## src/rtl/interp_sequencer_if.sv

```systemverilog
// Upstream sample handshake into the interpolator sequencer.
interface interp_sequencer_if;
  logic               in_valid;
  logic signed [17:0] in_data;
  logic               in_ready;

  modport master (output in_valid, output in_data, input in_ready);
  modport slave  (input in_valid, input in_data, output in_ready);
endinterface

```

## src/rtl/interp_sequencer.sv

```systemverilog
// Fs / 4xFs clock-enable sequencer with a one-deep sample holding register.
// Define INTERP_SEQ_UNDERRUN_ZERO_EN to zero-stuff xkin on underrun instead of repeating it.
module interp_sequencer #(
  parameter int unsigned DIV4X  = 64,
  parameter int unsigned UCNT_W = 8
) (
  input  logic                clock,
  input  logic                reset,
  input  logic                enable,
  interp_sequencer_if.slave   up,
  output logic                clkenin,
  output logic                clken4x,
  output logic signed [17:0]  xkin,
  output logic [1:0]          phase,
  output logic                underrun,
  output logic [UCNT_W-1:0]   underrun_count
);

  localparam int unsigned      CNT_W    = (DIV4X > 1) ? $clog2(DIV4X) : 1;
  localparam logic [CNT_W-1:0] CNT_LAST = CNT_W'(DIV4X - 1);

  typedef enum logic {IDLE, RUN} state_t;

  state_t             state, state_nx;
  logic [CNT_W-1:0]   cnt;
  logic               full;
  logic signed [17:0] hold;
  logic               leaving;
  logic               accept;

  always_ff @(posedge clock) begin
    if (reset) state <= IDLE;
    else       state <= state_nx;
  end

  // Pulses decode from state/cnt/phase registers only, never from enable.
  always_comb begin
    state_nx = state;
    clkenin  = 1'b0;
    clken4x  = 1'b0;
    case (state)
      IDLE: if (enable) state_nx = RUN;
      RUN: begin
        clken4x = (cnt == '0);
        clkenin = (cnt == '0) && (phase == 2'd0);
        if (!enable) state_nx = IDLE;
      end
      default: state_nx = IDLE;
    endcase
  end

  assign leaving     = (state == RUN) && !enable;
  assign up.in_ready = ~full & ~reset;
  assign accept      = up.in_valid & up.in_ready;

  always_ff @(posedge clock) begin
    if (reset || !enable || state == IDLE) begin
      cnt   <= '0;
      phase <= '0;
    end else if (cnt == CNT_LAST) begin
      cnt   <= '0;
      phase <= phase + 2'd1;
    end else begin
      cnt   <= cnt + CNT_W'(1);
    end
  end

  // A full register is only refilled once clkenin has drained it, so a
  // clkenin edge never both consumes and stores.
  always_ff @(posedge clock) begin
    if (reset) begin
      full           <= 1'b0;
      hold           <= '0;
      xkin           <= '0;
      underrun       <= 1'b0;
      underrun_count <= '0;
    end else begin
      underrun <= 1'b0;
      if (leaving) begin
        full <= 1'b0;
      end else if (clkenin) begin
        if (full) begin
          xkin <= hold;
          full <= 1'b0;
        end else if (up.in_valid) begin
          xkin <= up.in_data;
        end else begin
          underrun <= 1'b1;
          if (underrun_count != '1) underrun_count <= underrun_count + UCNT_W'(1);
`ifdef INTERP_SEQ_UNDERRUN_ZERO_EN
          xkin <= '0;
`else
          xkin <= xkin;
`endif
        end
      end else if (accept) begin
        hold <= up.in_data;
        full <= 1'b1;
      end
    end
  end

endmodule

```

## src/flat_wrapper.sv

```systemverilog
// flat-port wrapper written by rule: the top's interface ports become plain ports
module interp_sequencer_flat 
#(
  parameter int unsigned DIV4X  = 64,
  parameter int unsigned UCNT_W = 8
)
  (clock, reset, enable, clkenin, clken4x, xkin, phase, underrun, underrun_count, up_in_valid, up_in_data, up_in_ready);
  interp_sequencer_if up_i ();
  input  logic clock;
  input  logic reset;
  input  logic enable;
  output logic clkenin;
  output logic clken4x;
  output logic signed [17:0] xkin;
  output logic [1:0] phase;
  output logic underrun;
  output logic [UCNT_W-1:0] underrun_count;
  input wire logic [$bits(up_i.in_valid)-1:0] up_in_valid;
  input wire logic [$bits(up_i.in_data)-1:0] up_in_data;
  output wire logic [$bits(up_i.in_ready)-1:0] up_in_ready;
  assign up_i.in_valid = up_in_valid;
  assign up_i.in_data = up_in_data;
  assign up_in_ready = up_i.in_ready;
  interp_sequencer #(.DIV4X(DIV4X), .UCNT_W(UCNT_W)) u_core (.clock(clock), .reset(reset), .enable(enable), .up(up_i), .clkenin(clkenin), .clken4x(clken4x), .xkin(xkin), .phase(phase), .underrun(underrun), .underrun_count(underrun_count));
endmodule
```

## config.mk

```make
export PLATFORM = asap7
export DESIGN_NAME = interp_sequencer_flat
export DESIGN_NICKNAME = d
export VERILOG_FILES = /design/src/rtl/interp_sequencer_if.sv /design/src/rtl/interp_sequencer.sv /design/src/flat_wrapper.sv
export SDC_FILE = /design/constraint.sdc
export NUM_CORES = 1
export LEC_CHECK = 0
export BUFFER_PORTS_ARGS = -buffer_cell BUFx2_ASAP7_75t_R
export CORE_ASPECT_RATIO = 0.5
export CORE_MARGIN = 2
export CORE_UTILIZATION = 45
export CORNER = WC
export DETAILED_ROUTE_END_ITERATION = 6
export PLACE_DENSITY_LB_ADDON = 0.3
export SLEW_MARGIN = 0
export SYNTH_ARGS = -nofsm -noshare
export SYNTH_HDL_FRONTEND = slang
export SYNTH_SLANG_ARGS = --single-unit
```

## constraint.sdc

```tcl
# times in ps, capacitances in fF
create_clock -name clock -period 570 [get_ports clock]
set_input_delay 28.5 -clock clock [delete_from_list [all_inputs] [get_ports clock]]
set_output_delay 28.5 -clock clock [all_outputs]
set_load 3 [all_outputs]
```

## asap7_excerpts/config.mk

```make
# Some lines of asap7/config.mk
# The design's config.mk overrides what is set with ?=.
export DONT_USE_CELLS          = *x1p*_ASAP7* *xp*_ASAP7*
export DONT_USE_CELLS          += SDF* ICG*
export IO_PLACER_H             ?= M4
export IO_PLACER_V             ?= M5
export PLACE_DENSITY ?= 0.60
export MIN_ROUTING_LAYER       ?= M2
export MIN_CLK_ROUTING_LAYER   ?= M4
export MAX_ROUTING_LAYER       ?= M7
```

## asap7_excerpts/tech.lef

```lef
# Some lines of asap7/lef/asap7_tech_1x_201209.lef
LAYER M2
  TYPE ROUTING ;
  DIRECTION HORIZONTAL ;
  WIDTH 0.018 ;
  PITCH 0.045 0.036 ;
END M2
LAYER M3
  TYPE ROUTING ;
  DIRECTION VERTICAL ;
  PITCH 0.036 ;
  WIDTH 0.018 ;
END M3
LAYER M4
  TYPE ROUTING ;
  DIRECTION HORIZONTAL ;
  PITCH 0.048 ;
  WIDTH 0.024 ;
END M4
LAYER M5
  TYPE ROUTING ;
  DIRECTION VERTICAL ;
  PITCH 0.048 ;
  WIDTH 0.024 ;
END M5
LAYER M6
  TYPE ROUTING ;
  DIRECTION HORIZONTAL ;
  PITCH 0.064 ;
  WIDTH 0.032 ;
END M6
LAYER M7
  TYPE ROUTING ;
  DIRECTION VERTICAL ;
  PITCH 0.064 ;
  WIDTH 0.032 ;
  TYPE ROUTING ;
  DIRECTION VERTICAL ;
END M7
# Some lines of asap7/lef/asap7sc7p5t_28_R_1x_220121a.lef
SITE asap7sc7p5t
  CLASS CORE ;
  SIZE 0.054 BY 0.270 ;
END asap7sc7p5t
```

## asap7_excerpts/setRC.tcl

```tcl
# Some lines of asap7/setRC.tcl
# kohm/um and fF/um, for estimates until the routed wires are extracted.
set_layer_rc -layer M2 -resistance 4.62311E-02 -capacitance 1.84542E-01
set_layer_rc -layer M3 -resistance 3.63251E-02 -capacitance 1.53955E-01
set_layer_rc -layer M4 -resistance 2.03083E-02 -capacitance 1.89434E-01
set_layer_rc -layer M5 -resistance 1.93005E-02 -capacitance 1.71593E-01
set_layer_rc -layer M6 -resistance 1.18619E-02 -capacitance 1.76146E-01
set_layer_rc -layer M7 -resistance 1.25311E-02 -capacitance 1.47030E-01
set_wire_rc -signal -resistance 3.23151E-02 -capacitance 1.73323E-01
set_wire_rc -clock -resistance 5.13971E-02 -capacitance 1.44549E-01
```

## asap7_excerpts/cells.lib

```liberty
/* An excerpt, not the whole library; the values are those that the flow read. It holds, for a
   selection of cell families, the type with the most instances after synthesis of run 1. Some cells
   of the worst setup path after layout of run 1 are included. Some of that path's arcs have their
   delay table, in full. Further tables are examples, with their first few index points only. Units
   and nominal conditions, the same in each file, are given once. Other cells, attributes and tables
   are omitted. */
/* asap7/lib/NLDM/asap7sc7p5t_INVBUF_RVT_SS_nldm_220122.lib.gz */
library (asap7sc7p5t_INVBUF_RVT_SS_nldm_211120) {
  delay_model : table_lookup;
  capacitive_load_unit (1,ff);
  leakage_power_unit : "1pW";
  time_unit : "1ps";
  voltage_unit : "1V";
  nom_temperature : 100;
  nom_voltage : 0.63;
  operating_conditions (PVT_0P63V_100C) {
    process : 1;
    temperature : 100;
    voltage : 0.63;
  }
  lu_table_template (delay_template_7x7_x1) {
    variable_1 : input_net_transition;
    variable_2 : total_output_net_capacitance;
  }
  cell (BUFx3_ASAP7_75t_R) {
    area : 0.08748;
    pin (Y) {
      direction : output;
      function : "A";
      max_capacitance : 92.16;
      timing () {
        related_pin : "A";
        timing_sense : positive_unate;
        timing_type : combinational;
        cell_rise (delay_template_7x7_x1) {
          index_1 ("5, 10, 20, 40, 80, 160, 320");
          index_2 ("1.44, 2.88, 5.76, 11.52, 23.04, 46.08, 92.16");
          values ( \
            "21.6123, 25.3873, 32.0785, 44.7256, 69.5331, 118.873, 217.384", \
            "23.3848, 27.1437, 33.8478, 46.5008, 71.3093, 120.657, 219.173", \
            "27.1431, 30.8771, 37.5719, 50.2205, 75.0318, 124.384, 222.905", \
            "33.8486, 37.6256, 44.2903, 56.9299, 81.7746, 131.14, 229.669", \
            "43.5504, 47.4832, 54.324, 67.0602, 91.8163, 141.166, 239.709", \
            "57.0291, 61.3566, 68.4197, 81.1013, 105.991, 155.123, 253.688", \
            "75.1665, 80.082, 87.7301, 100.672, 125.284, 174.562, 273.628" \
          );
        }
      }
    }
    pin (A) {
      direction : input;
      capacitance : 0.587707;
    }
  }
  cell (INVx1_ASAP7_75t_R) {
    area : 0.04374;
    leakage_power () {
      value : 707.158;
    }
    pin (Y) {
      direction : output;
      function : "!A";
      max_capacitance : 46.08;
    }
    pin (A) {
      direction : input;
      capacitance : 0.578766;
    }
  }
}
/* asap7/lib/NLDM/asap7sc7p5t_OA_RVT_SS_nldm_211120.lib.gz */
library (asap7sc7p5t_OA_RVT_SS_nldm_211120) {
  cell (OA211x2_ASAP7_75t_R) {
    area : 0.11664;
    leakage_power () {
      value : 2244.72;
    }
    pin (Y) {
      direction : output;
      function : "(A1 * B * C) + (A2 * B * C)";
      max_capacitance : 92.16;
    }
    pin (A1) {
      direction : input;
      capacitance : 0.452518;
    }
    pin (A2) {
      direction : input;
      capacitance : 0.481403;
    }
    pin (B) {
      direction : input;
      capacitance : 0.364942;
    }
    pin (C) {
      direction : input;
      capacitance : 0.375156;
    }
  }
}
/* asap7/lib/NLDM/asap7sc7p5t_SEQ_RVT_SS_nldm_220123.lib */
library (asap7sc7p5t_SEQ_RVT_SS_nldm_220123) {
  lu_table_template (delay_template_7x7) {
    variable_1 : input_net_transition;
    variable_2 : total_output_net_capacitance;
  }
  power_lut_template (passive_power_template_7x1) {
    variable_1 : input_transition_time;
  }
  cell (DFFHQNx1_ASAP7_75t_R) {
    area : 0.2916;
    leakage_power () {
      value : 3148.24;
    }
    pin (QN) {
      direction : output;
      function : "IQN";
      max_capacitance : 46.08;
      timing () {
        related_pin : "CLK";
        timing_sense : non_unate;
        timing_type : rising_edge;
        cell_rise (delay_template_7x7) {
          index_1 ("5, 10, 20, 40, 80, 160, 320");
          index_2 ("0.72, 1.44, 2.88, 5.76, 11.52, 23.04, 46.08");
          values ( \
            "68.8935, 76.5347, 89.0468, 110.158, 148.157, 222.098, 369.315", \
            "70.7005, 78.3365, 90.8545, 111.962, 149.964, 223.905, 371.122", \
            "74.3807, 82.0118, 94.5251, 115.641, 153.635, 227.579, 374.803", \
            "81.1795, 88.81, 101.323, 122.435, 160.434, 234.392, 381.591", \
            "91.51, 99.1698, 111.686, 132.8, 170.79, 244.732, 391.961", \
            "106.218, 113.873, 126.389, 147.51, 185.513, 259.439, 406.666", \
            "126.752, 134.408, 146.944, 168.06, 206.058, 280.033, 427.459" \
          );
        }
      }
    }
    pin (CLK) {
      direction : input;
      capacitance : 0.446638;
      internal_power () {
        when : "(!D * !QN)";
        fall_power (passive_power_template_7x1) {
          index_1 ("5, 10");
          values ( \
            "0.451302, 0.449199" \
          );
        }
      }
    }
    pin (D) {
      direction : input;
      capacitance : 0.524726;
    }
    ff (IQN,IQNN) {
      clocked_on : "CLK";
      next_state : "!D";
    }
  }
}
/* asap7/lib/NLDM/asap7sc7p5t_SIMPLE_RVT_SS_nldm_211120.lib.gz */
library (asap7sc7p5t_SIMPLE_RVT_SS_nldm_211120) {
  cell (NAND2x1_ASAP7_75t_R) {
    area : 0.08748;
    leakage_power () {
      value : 1019.9;
    }
    pin (Y) {
      direction : output;
      function : "(!A) + (!B)";
      max_capacitance : 46.08;
    }
    pin (A) {
      direction : input;
      capacitance : 0.924899;
    }
    pin (B) {
      direction : input;
      capacitance : 0.924444;
    }
  }
  cell (NOR2x1_ASAP7_75t_R) {
    area : 0.08748;
    leakage_power () {
      value : 1352.53;
    }
    pin (Y) {
      direction : output;
      function : "(!A * !B)";
      max_capacitance : 46.08;
    }
    pin (A) {
      direction : input;
      capacitance : 0.940205;
    }
    pin (B) {
      direction : input;
      capacitance : 0.955654;
    }
  }
}
```

* Word level (Yosys, flattened, before mapping)
Cells that the tools add are included.
Widths: inputs -> output; s select.
** Operators by class
- Add/subtract/negate cells :: 3
- Multiply operators :: 0
- Divide/modulo/power cells :: 0
- Order comparisons :: 0
- Equality and inequality tests :: 2
- Shift-type cells :: 0
- Muxes and demuxes :: 6
- Bitwise operators :: 8
- Reduce and logical (&&, ||, !) cells :: 14
** Operators with widths (count)
- $mux 18 :: 2
- $add 8x1->8 const B :: 1
- $ne 8x8->1 const B :: 1
- $add 6x1->6 const B :: 1
- $eq 6x6->1 const B :: 1
- $logic_not 6->1 :: 1
- $not 1->1 :: 6
- $reduce_and 3->1 :: 2
- $reduce_and 5->1 :: 1
- $mux 1 :: 4
- $reduce_or 4->1 :: 1
- $reduce_or 3->1 :: 1
- $add 2x1->2 const B :: 1
- $and 1x1->1 :: 2
- $logic_and 1x1->1 :: 2
- $logic_not 2->1 :: 1
- $logic_or 1x1->1 :: 2
- $reduce_bool 2->1 :: 1
- $reduce_or 2->1 :: 1
- $logic_not 1->1 :: 1
** Storage, ports and cells
- Bits in registers :: 55
- Bits in latches :: 0
- Memory bits (writable) :: 0
- ROM bits :: 0
- Logic and storage cells :: 41
- Memories :: 0

* Depth between registers and ports, before layout
Gate-level depths: netlist of run 1.
- Depth after elaboration :: 5
- Gate-level depth with buffers :: 7
- Depth with buffers taken out :: 5

* Least setup slack after synthesis of run 1
Ideal clock, no wire load.
- Path kind :: flip-flop to flip-flop
- Start :: register u_core.cnt[0]
- End :: register u_core.xkin[16]
- Arrival :: 393.2 ps
- Required time :: 541.7 ps
- Path slack :: 148.5 ps
- Stages on the path, launching flop included :: 8
- Clock period less this slack :: 421.5 ps
- Cell sequence :: DFFHQNx1 -> AND3x1 -> AND5x2 -> OA211x2 -> BUFx6f -> BUFx12f -> OA211x2 -> OA21x2
** On the way
- Cells in the longest elaborated chain, start to end :: 4
** Ends and longest elaborated chain
- from (decl) :: line interp_sequencer.sv:25 : logic [CNT_W-1:0] cnt;
- from (signal assigned) :: line interp_sequencer.sv:64 : cnt <= cnt + CNT_W'(1);
- $logic_not 6->1 :: line interp_sequencer.sv:45 : clkenin = (cnt == '0) && (phase == 2'd0);
- $logic_and 1x1->1 :: line interp_sequencer.sv:45
- $mux 1 :: line interp_sequencer.sv:41 : case (state)
- $reduce_and 3->1 (no source line)
- to (signal assigned) :: line interp_sequencer.sv:83 : xkin <= hold;
- to (signal assigned) :: line interp_sequencer.sv:86 : xkin <= up.in_data;
- to (signal assigned) :: line interp_sequencer.sv:93 : xkin <= xkin;
- to (decl) :: line interp_sequencer.sv:13 : output logic signed [17:0] xkin,
Every way passes these cells.
A chain may end at the register's enable or synchronous reset.

* Worst setup path after layout of run 1
- Start :: register u_core.cnt[0]
- End :: register u_core.xkin[10]
Same word-level chain as after synthesis.

* Use of the excerpt's cells after synthesis of run 1
** Cells by type
- DFFHQNx1 :: count 55, total area 16.038 um^2
- INVx1 :: count 53, total area 2.318 um^2
- OA211x2 :: count 37, total area 4.316 um^2
- NAND2x1 :: count 24, total area 2.100 um^2
- NOR2x1 :: count 22, total area 1.925 um^2
- types not in the excerpt (20) :: count 112, total area 11.154 um^2
- total :: count 303, total area 37.850 um^2

* Slew, load and delay along the final worst setup path of run 1
With extracted wires. A load is pins plus wire; the timer also models wire resistance, so a delay can differ from the table's value at that load.
** Launch
- Path kind :: flip-flop to flip-flop
- Launch clock arrival :: 86.2 ps
** Arc by arc
- DFFHQNx1 :: timing arc CLK->QN, edge in and out rise->rise, wire delay to the input 0.0 ps, input transition 47.0 ps, fanout 7, load 5.17 fF, arc delay 119.7 ps
- AND3x1 :: timing arc A->Y, edge in and out rise->rise, wire delay to the input 0.3 ps, input transition 92.2 ps, fanout 2, load 1.61 fF, arc delay 60.5 ps
- AND5x2 :: timing arc C->Y, edge in and out rise->rise, wire delay to the input 0.1 ps, input transition 34.3 ps, fanout 2, load 1.00 fF, arc delay 60.8 ps
- OA211x2 :: timing arc B->Y, edge in and out rise->rise, wire delay to the input 0.0 ps, input transition 24.1 ps, fanout 32, load 23.86 fF, arc delay 115.8 ps
- BUFx3 :: timing arc A->Y, edge in and out rise->rise, wire delay to the input 9.3 ps, input transition 192.2 ps, fanout 5, load 5.39 fF, arc delay 71.3 ps
- NOR2x1 :: timing arc B->Y, edge in and out rise->fall, wire delay to the input 0.3 ps, input transition 37.0 ps, fanout 1, load 0.76 fF, arc delay 20.1 ps
- OA21x2 :: timing arc A1->Y, edge in and out fall->fall, wire delay to the input 0.1 ps, input transition 22.9 ps, fanout 1, load 0.69 fF, arc delay 37.8 ps
** At the end point
- Arrival :: 582.2 ps
- Required time :: 656.9 ps
- Path slack :: 74.8 ps

==> summary.md, run 1 <==
| Metric | Value |
|---|---|
| Status | finished, final reports clean |
| Mapped Cells | 303 |
| Filler cell count | 434 |
| Fin nets | 409 |
| Kind of cell with the highest combined delay on the critical path | compound AO/OA/AOI/OAI gates |
| I/O pins | 54 |
| Required time of the critical path | 657 ps |
| Largest cells by area after synthesis | DFFHQNx1, OA211x2, INVx1, NAND2x1, OA21x2 |
| Initial core utilization | 47.2% |
| Count leader, synth | DFFHQNx1 |
| Largest net degree at the start of global routing | 46 |
| Synth-to-Final Area Change | 20.5% |
| Crit path DAT | 582 ps |
| M2 WL | 292 µm |
| Syn Nets | 325 |
| Root buf cell | BUFx4 |
| Worst hold path type | input pin to register |
| FP Rows | 23 |
| IO Port Bufs | 53 |
| Synth async-reset ratio | 0% |
| Final setup skew | 7.39 ps |
| Netlist cell types | 25 |
| Sequential area share after synthesis | 42.4% |
| H-tree Lvls | 2 |
| WL final | 766 µm |
| Maximum clock rate | 2020 MHz |
| Synth top area share | 42.4% |
| Share of cells above drive strength 1 | 46.1% |
| Die Span X | 17.0 µm |
| Routed wl M3 | 356 µm |
| Height of the die | 10.5 µm |
| Final hold vios | 0 |
| Startpoint Class | register |
| Main combinational cell family by area after synthesis | compound AO/OA/AOI/OAI gates |
| Synth warn | 1 |
| Critical Path Sink Type | register |
| Setup violators final | 0 |
| Core area | 80.1 µm² |
| Final worst path period share | 86.9% |
| Number of gates resized after CTS | 0 |
| Critical path's largest stage delay | 120 ps |
| Max_cap viols | 0 |
| Compound-gate portion of the synthesized area | 22.4% |
| Worst-path maximum fanout | 32 |
| GPL Wtd Cong | 0.500 |
| DRC | 0 |
| Worst path buffer plus inverter count | 1 |
| Max stage delay cell, worst path | DFFHQNx1 |
| Period minus WS final | 495 ps |
| Initial DRT Pass Iterations | 4 |
| Worst-Skew Late Latency | 88 ps |
| DR vias/cell | 6.44 |
| HPWL after detailed placement | 550 µm |
| Crit-path cells | AND3x1 > AND5x2 > OA211x2 > BUFx3 > NOR2x1 > OA21x2 |
| Synth Flop Type | DFFHQNx1 |
| Max-slew violation count | 0 |
| VDD IR max | 2.04 mV |
| Die ar. | 178 µm² |
| DR vias | 2796 |
| Worst-Margin Slew | 225 ps |
| Global Route Usage Sum | 5.35% |
| Clock slew at reported path FFs | 47 ps |
| Relative slew margins | 29.6% |
| Final setup TNS | 0 ps |
| Commonest cells post-synth | DFFHQNx1, INVx1, OA211x2, NAND2x1, NOR2x1 |
| Vias in the first global route | 2693 |
| Kind of critical path | register to register |
| CTS tree | done |
| Cell area after synthesis | 37.9 µm² |
| Simple-gate share of the synthesized area | 22.3% |
| Static leakage | 618 nW |
| Initial drt markers | 95 |
| Final core occ | 56.9% |
| Post-synthesis adder-cell area fraction | 0% |
| Yosys top cell by area | DFFHQNx1 |
| Routed Antenna Nets | 0 |
| Ant. Diodes | 0 |
| CTS Hold Buffers Added | 40 |
| M4 Wirelength | 75 µm |
| Grt total ovfl | 0 |
| # clock sinks | 55 |
| Post-CTS Repair Setup Buffers | 0 |
| Synth Area per Inst | 0.125 µm² |
| Cts bufs inserted | 5 |
| Post-synthesis xor/xnor area fraction | 2.12% |
| DR WL/cell | 1.76 µm |
| RSZ-0062 raised after global routing | false |
| First-pass GRT wire length | 1.26 mm |
| FF+latch count, synth | 55 |
| Power Density | 4040 nW/µm² |
| Maximum buffer depth of the clock tree | 2 |
## final timing paths
path	cells past startpoint	start	end	slack, ps
max	6	u_core.cnt[0]$_SDFF_PP0_	u_core.xkin[10]$_SDFFE_PP0P_	75
min	4	reset	u_core.full$_SDFFE_PP0P_	2
max reg2reg	6	u_core.cnt[0]$_SDFF_PP0_	u_core.xkin[10]$_SDFFE_PP0P_	75
min reg2reg	1	u_core.underrun_count[7]$_SDFFE_PP0P_	u_core.underrun_count[7]$_SDFFE_PP0P_	83
## where the power goes
group / switching [W] / total, W / internal [W] / leakage (nW)
Sequential: 0.00000277 / 0.0000975 / 0.0000946 / 143
Combinational: 0.0000135 / 0.0000282 / 0.0000142 / 453
Clock: 0.0000297 / 0.0000584 / 0.0000287 / 21.2
Total: 0.0000460 / 0.000184 / 0.000137 / 618
## logic make-up (layout without fill, tap and decap cells)
kind of cell    count (synthesis)  after routing
xor+xnor                        5              5
buf+inv                        72            157
compound gates                 80             80
flops                          55             55
simple gates                   91             91
## sequential cells by signal, indices dropped and copies added, names as in the netlist
| signal | cells |
|---|---|
| u_core.phase | 2 |
| u_core.full | 1 |
| u_core.xkin | 18 |
| u_core.hold | 18 |
| u_core.cnt | 6 |
| u_core.state | 1 |
| u_core.underrun | 1 |
| u_core.underrun_count | 8 |
## layer usage
layer	global-route usage [%]	part of all wire (%)	vias up
M1	-	-	1172
M2	11.5	38	1429
M3	10.1	46	149
M4	2.37	9.8	46
M5	2.15	5.4	0
M6	0	0	0
M7	0	0	-
## worst min-delay path: stages
cell,delay [ps]
BUFx2,19
BUFx2,34
OR3x1,26
INVx1,10
## placed cells by master (no fill, tap or decap), types with 5 or more instances in the layout
| cell | synthesis | routed |
|---|---|---|
| OA21x2 | 19 | 19 |
| NAND2x1 | 24 | 24 |
| OR3x1 | 5 | 5 |
| BUFx2 | 15 | 96 |
| AO21x1 | 20 | 20 |
| DFFHQNx1 | 55 | 55 |
| AND2x2 | 8 | 8 |
| AND4x1 | 5 | 5 |
| OA211x2 | 37 | 37 |
| AND3x1 | 15 | 15 |
| BUFx4 | 0 | 5 |
| NOR2x1 | 22 | 22 |
| INVx1 | 53 | 51 |
## area by class of cell
type	instances	area (µm²)	share of cell area (%)
flip-flops and latches	55	16.0	35.2
multi-input cells	176	17.7	38.9
repair buffers	96	7.01	15.4
clock buffers	7	1.02	2.24
well taps	46	1.34	2.94
inverters	53	2.35	5.15
clock inverters	1	0.117	0.256
## metrics by stage
stage	instance area [µm²]	hold WS, ps	total power (W)	worst slack, ps	cells
3_5_place_dp	41.6	66.9	0.000126	81.1	386
4_1_cts	45.6	1.86	0.000185	75.8	434
2_1_floorplan	37.8	38.1	0.000121	149	303
6_report	45.6	2.16	0.000184	74.8	434
3_3_place_gp	41.6	66.0	0.000126	90.9	386
5_1_grt	45.6	2.38	0.000190	61.3	434
No activity file was read; power rests on OpenSTA's default activity.
==> run 2: changes to the inputs <==
--- a/config.mk
+++ b/config.mk
@@ -11,7 +11,7 @@
 export CORE_UTILIZATION = 45
 export CORNER = WC
 export DETAILED_ROUTE_END_ITERATION = 6
-export PLACE_DENSITY_LB_ADDON = 0.3
+export PLACE_DENSITY = 0.69
 export SLEW_MARGIN = 0
 export SYNTH_ARGS = -nofsm -noshare
 export SYNTH_HDL_FRONTEND = slang
==> summary.md, run 2 (synthesis gave the netlist of run 1 again) <==
| Metric | Value |
|---|---|
| Cts bufs inserted | 5 |
| Reg area | 16.0 µm² |
| Worst-path maximum fanout | 32 |
| DR vias/cell | 6.40 |
| # clock sinks | 55 |
| Flop2flop setup slack | 85 ps |
| Footprint of the multi-input gates | 17.7 µm² |
| Share of cells above drive strength 1 | 46.4% |
| Die ar. | 178 µm² |
| Kind of critical path | register to register |
| WL final | 765 µm |
| Critical Path Sink Type | register |
| First-pass GRT wire length | 1.24 mm |
| Die Span X | 17.0 µm |
| DP Worst Slack | 95.3 ps |
| FP Rows | 23 |
| Crit path DAT | 551 ps |
| HPWL after detailed placement | 542 µm |
| Placed Area | 41.7 µm² |
| Worst-Margin Slew | 237 ps |
| Startpoint Class | register |
| Global Route Usage Sum | 5.22% |
| Period minus WS final | 485 ps |
| Static leakage | 621 nW |
| Vias in the first global route | 2685 |
| Filler cell count | 431 |
| Initial DRT Pass Iterations | 3 |
| Reg2reg end | u_core.xkin[12]$_SDFFE_PP0P_ |
| Routed Antenna Nets | 0 |
| Worst hold path type | input pin to register |
| VDD IR max | 1.82 mV |
| Final setup TNS | 0 ps |
| DR WL/cell | 1.75 µm |
| Max_cap viols | 0 |
| Final setup skew | 5.82 ps |
| Synth-to-Final Area Change | 21.0% |
| IO Port Bufs | 53 |
| Most frequent cells in the layout | BUFx2, DFFHQNx1, INVx1 |
| Worst Setup SP | u_core.cnt[1]$_SDFF_PP0_ |
| Critical Path Sink | u_core.xkin[12]$_SDFFE_PP0P_ |
| Commonest non-fill, non-tap cell in the layout | BUFx2 |
| Relative slew margins | 26.0% |
| Status | finished, final reports clean |
| Final worst path period share | 85.1% |
| DR vias | 2790 |
| Power Density | 4060 nW/µm² |
| CTS tree | done |
| Initial core utilization | 47.2% |
| Reg-to-reg startpoint | u_core.cnt[1]$_SDFF_PP0_ |
| Height of the die | 10.5 µm |
| Hold_ws | 5.78 ps |
| Final hold vios | 0 |
| GPL Wtd Cong | 0.516 |
| Max-slew violation count | 0 |
| Fin nets | 411 |
| Post-CTS Repair Setup Buffers | 0 |
| Setup violators final | 0 |
| I/O pins | 54 |
| Largest net degree at the start of global routing | 46 |
| Grt total ovfl | 0 |
| Clock slew at reported path FFs | 46 ps |
| Initial drt markers | 71 |
| Worst-Skew Late Latency | 86 ps |
| RSZ-0062 raised after global routing | false |
| Worst reg-to-reg path cell count | 5 |
| Biggest regs | u_core.hold: 18 flops, u_core.xkin: 18 flops, u_core.underrun_count: 8 flops |
| H-tree Lvls | 2 |
| Finished Cell Area | 45.8 µm² |
| Required time of the critical path | 636 ps |
| Maximum buffer depth of the clock tree | 2 |
| Pwr Total | 0.000186 W |
| Ant. Diodes | 0 |
| Maximum clock rate | 2060 MHz |
| Core area | 80.1 µm² |
| Root buf cell | BUFx4 |
| Setup WS post-layout | 84.9 ps |
| DRC | 0 |
==> run 2: worst min path at each step <==
| stage | startpoint | end | depth (start not counted) | slack, ps |
|---|---|---|---|---|
| finish | reset | u_core.full$_SDFFE_PP0P_ | 4 | 6 |
| global route | reset | u_core.full$_SDFFE_PP0P_ | 4 | 8 |
| CTS | enable | u_core.state$_SDFF_PP0_ | 3 | 0.4 |
| detailed placement | reset | u_core.underrun_count[7]$_SDFFE_PP0P_ | 2 | 68 |
| global placement | reset | u_core.underrun_count[7]$_SDFFE_PP0P_ | 2 | 68 |
| floorplan | enable | u_core.state$_SDFF_PP0_ | 1 | 38 |
==> run 2: report_power, final <==
part           switching (W)  internal, W
registers         0.00000269    0.0000946
logic              0.0000137    0.0000143
clock network      0.0000286    0.0000312
==> run 2: stage by stage <==
stage          std cells  util [%]
2_1_floorplan        303         -
5_1_grt              436      57.1
3_5_place_dp         388      52.0
4_1_cts              435      57.0
6_report             436      57.1
3_3_place_gp         388      52.0
==> run 2: final cells by class <==
class	count	area share (%)
Clock buffer	8	2.58
Timing Repair Buffer	98	15.6
Sequential cell	55	35.0
Inverter	53	5.13
Multi-Input combinational cell	176	38.7
Tap cell	46	2.93
==> run 2: metal layers <==
layer,part of all wire (%),vias up,wire length (µm),global-route usage (%)
M5,5.5,0,42,1.80
M2,40,1430,305,11.7
M6,0,0,0,0
M3,45,147,347,9.98
M1,-,1176,-,-
M4,9.0,37,69,1.95
M7,0,-,0,0
==> run 2: timing repair <==
item | CTS | global route
endpoints found under the hold margin | 23 | 1
resized for setup | 0 | 0
hold buffers | 39 | 1
==> run 2: worst max-delay path: stages, from the launching register on <==
cell and delay [ps]:
DFFHQNx1 113, AND3x1 57, AND5x2 61, OA211x2 116
OA211x2 71, OA21x2 33
==> run 3: changes to the inputs <==
--- a/config.mk
+++ b/config.mk
@@ -5,6 +5,7 @@
 export SDC_FILE = /design/constraint.sdc
 export NUM_CORES = 1
 export LEC_CHECK = 0
+export ABC_AREA = 1
 export BUFFER_PORTS_ARGS = -buffer_cell BUFx2_ASAP7_75t_R
 export CORE_ASPECT_RATIO = 0.5
 export CORE_MARGIN = 2
==> summary.md, run 3 <==
| Metric | Value |
|---|---|
| Critical Path Sink Type | register |
| Synth Area per Inst | 0.138 µm² |
| Kind of critical path | register to register |
| Final setup skew | 6.79 ps |
| HPWL after detailed placement | 549 µm |
| Maximum buffer depth of the clock tree | 2 |
| Reg2reg end | u_core.xkin[12]$_SDFFE_PP0P_ |
| Worst Setup SP | u_core.full$_SDFFE_PP0P_ |
| Netlist cell types | 28 |
| Cell area after synthesis | 40.8 µm² |
| DR vias/cell | 6.31 |
| Power Density | 3930 nW/µm² |
| GPL Wtd Cong | 0.524 |
| Clock slew at reported path FFs | 47 ps |
| Kind of cell with the highest combined delay on the critical path | simple AND/OR/NAND/NOR gates |
| Post-CTS Repair Setup Buffers | 0 |
| Relative slew margins | 43.3% |
| Worst-path maximum fanout | 19 |
| Maximum clock rate | 2150 MHz |
| Most frequent cells in the layout | BUFx2, DFFHQNx1, OAI21x1, AOI21x1, INVx1 |
| Filler cell count | 470 |
| Synth top area share | 39.3% |
| Cts bufs inserted | 5 |
| DP Worst Slack | 110 ps |
| Synth Flop Type | DFFHQNx1 |
| Largest net degree at the start of global routing | 41 |
| Crit path DAT | 530 ps |
| VDD IR max | 1.76 mV |
| Max-slew violation count | 0 |
| DRC | 0 |
| Hold_ws | 5.03 ps |
| IO Port Bufs | 53 |
| Mapped Cells | 296 |
| Die Span X | 17.5 µm |
| Ant. Diodes | 0 |
| Routed Antenna Nets | 0 |
| Synth async-reset ratio | 0% |
| Biggest regs | u_core.hold: 18 flops, u_core.xkin: 18 flops, u_core.underrun_count: 8 flops |
| Share of cells above drive strength 1 | 39.4% |
| Worst reg-to-reg path cell count | 6 |
| Synth warn | 1 |
| Setup violators final | 0 |
| Final worst path period share | 81.5% |
| DR vias | 2738 |
| Crit-path cells | NAND2x1 > NAND2x1 > NOR2x2 > BUFx6f > OAI21x1 > AOI21x1 |
| Grt total ovfl | 0 |
| CP dominant cell by count | NAND2x1 |
| Syn Nets | 318 |
| Critical Path Sink | u_core.xkin[12]$_SDFFE_PP0P_ |
| Max_cap viols | 0 |
| CTS Hold Buffers Added | 40 |
| H-tree Lvls | 2 |
| DR WL/cell | 1.65 µm |
| Placed Area | 44.8 µm² |
| Vias in the first global route | 2577 |
| CTS tree | done |
| Flop2flop setup slack | 105 ps |
| Finished Cell Area | 48.9 µm² |
| Final hold vios | 0 |
| Final core occ | 56.3% |
| Initial drt markers | 55 |
| Initial core utilization | 47.1% |
| Critical path's largest stage delay | 148 ps |
| Reg-to-reg startpoint | u_core.full$_SDFFE_PP0P_ |
| FP Rows | 24 |
| Fin nets | 407 |
| Count leader, synth | DFFHQNx1 |
| Setup WS post-layout | 105 ps |
| Initial DRT Pass Iterations | 3 |
| Final setup TNS | 0 ps |
| Sequential area share after synthesis | 39.3% |
| Synth-to-Final Area Change | 19.7% |
| Number of gates resized after CTS | 0 |
| Status | finished, final reports clean |
| Commonest cells post-synth | DFFHQNx1, AOI21x1, OAI21x1, INVx1, NAND2x1 |
| Worst hold path type | input pin to register |
| Yosys top cell by area | DFFHQNx1 |
| Root buf cell | BUFx4 |
| # clock sinks | 55 |
| Required time of the critical path | 635 ps |
| Worst path buffer plus inverter count | 1 |
| Global Route Usage Sum | 4.72% |
| Period minus WS final | 465 ps |
| WL final | 715 µm |
| Largest cells by area after synthesis | DFFHQNx1, AOI21x1, OAI21x1, NAND2x1, OA21x2 |
| Max stage delay cell, worst path | DFFHQNx2 |
| RSZ-0062 raised after global routing | false |
| Static leakage | 575 nW |
| Startpoint Class | register |
| First-pass GRT wire length | 1.17 mm |
| Worst-Skew Late Latency | 86 ps |
| I/O pins | 54 |
| Height of the die | 10.7 µm |
| Die ar. | 188 µm² |
| Worst-Margin Slew | 182 ps |
| Levels on crit path | 6 |
| FF+latch count, synth | 55 |
| Commonest non-fill, non-tap cell in the layout | BUFx2 |
| Core area | 86.8 µm² |
[run 3: cell types whose count changed after synthesis, sizes merged, moves of 8 or more]
cell / delta
NOR2: -8
AOI21: +43
AND3: -11
INV: -16
NAND2: +11
AO21: -19
OA211: -36
OAI21: +43
[run 3: how the worst min path moves through the flow]
stage	from	end	slack (ps)	depth (start not counted)
finish	reset	u_core.underrun_count[5]$_SDFFE_PP0P_	5	3
global route	reset	u_core.underrun_count[5]$_SDFFE_PP0P_	5	3
CTS	reset	u_core.underrun_count[3]$_SDFFE_PP0P_	4	3
detailed placement	enable	u_core.state$_SDFF_PP0_	72	2
global placement	enable	u_core.state$_SDFF_PP0_	71	2
floorplan	up_in_data[0]	u_core.hold[0]$_SDFFE_PP0P_	38	2
[run 3: cells by family after synthesis]
logic type / Yosys count / synth area share, %
AO/OA/AOI/OAI: 112 / 31.2
AND/OR/NAND/NOR: 69 / 18.2
flip-flops: 55 / 39.3
buffers and inverters: 53 / 8.60
XOR/XNOR: 7 / 2.75
[run 3: power by group]
| group | internal, W | switching, W | total (W) | leakage (nW) |
|---|---|---|---|---|
| registers | 0.0000949 | 0.00000265 | 0.0000977 | 145 |
| logic | 0.0000150 | 0.0000191 | 0.0000345 | 408 |
| clock network | 0.0000297 | 0.0000301 | 0.0000598 | 21.8 |
[run 3: per-layer routing]
layer | part of all wire (%) | GRT usage [%] | wire length, µm
M7 | 0 | 0 | 0
M6 | 0 | 0 | 0
M5 | 4.2 | 1.48 | 30
M4 | 7.0 | 2.00 | 50
M3 | 47 | 9.13 | 335
M2 | 42 | 10.3 | 299
[run 3: worst register-to-register path, stage by stage, from the launching register on]
cell and delay (ps):
DFFHQNx2 148, NAND2x1 60, NAND2x1 30, NOR2x2 78, BUFx6f 76, OAI21x1 28, AOI21x1 25
[run 3: metrics by stage]
stage / power (W) / std cells
floorplan: 0.000127 / 296
global placement: 0.000132 / 386
detailed placement: 0.000133 / 386
CTS: 0.000193 / 434
global route: 0.000197 / 434
finish: 0.000192 / 434
[run 3: final cells by class]
| type | count | area (µm²) | area share (%) |
|---|---|---|---|
| multi-input cells | 188 | 21.3 | 43.5 |
| clock inverters | 1 | 0.102 | 0.209 |
| repair buffers | 98 | 7.33 | 15.0 |
| clock buffers | 7 | 1.06 | 2.18 |
| inverters | 37 | 1.65 | 3.37 |
| flip-flops and latches | 55 | 16.1 | 32.8 |
| well taps | 48 | 1.40 | 2.86 |
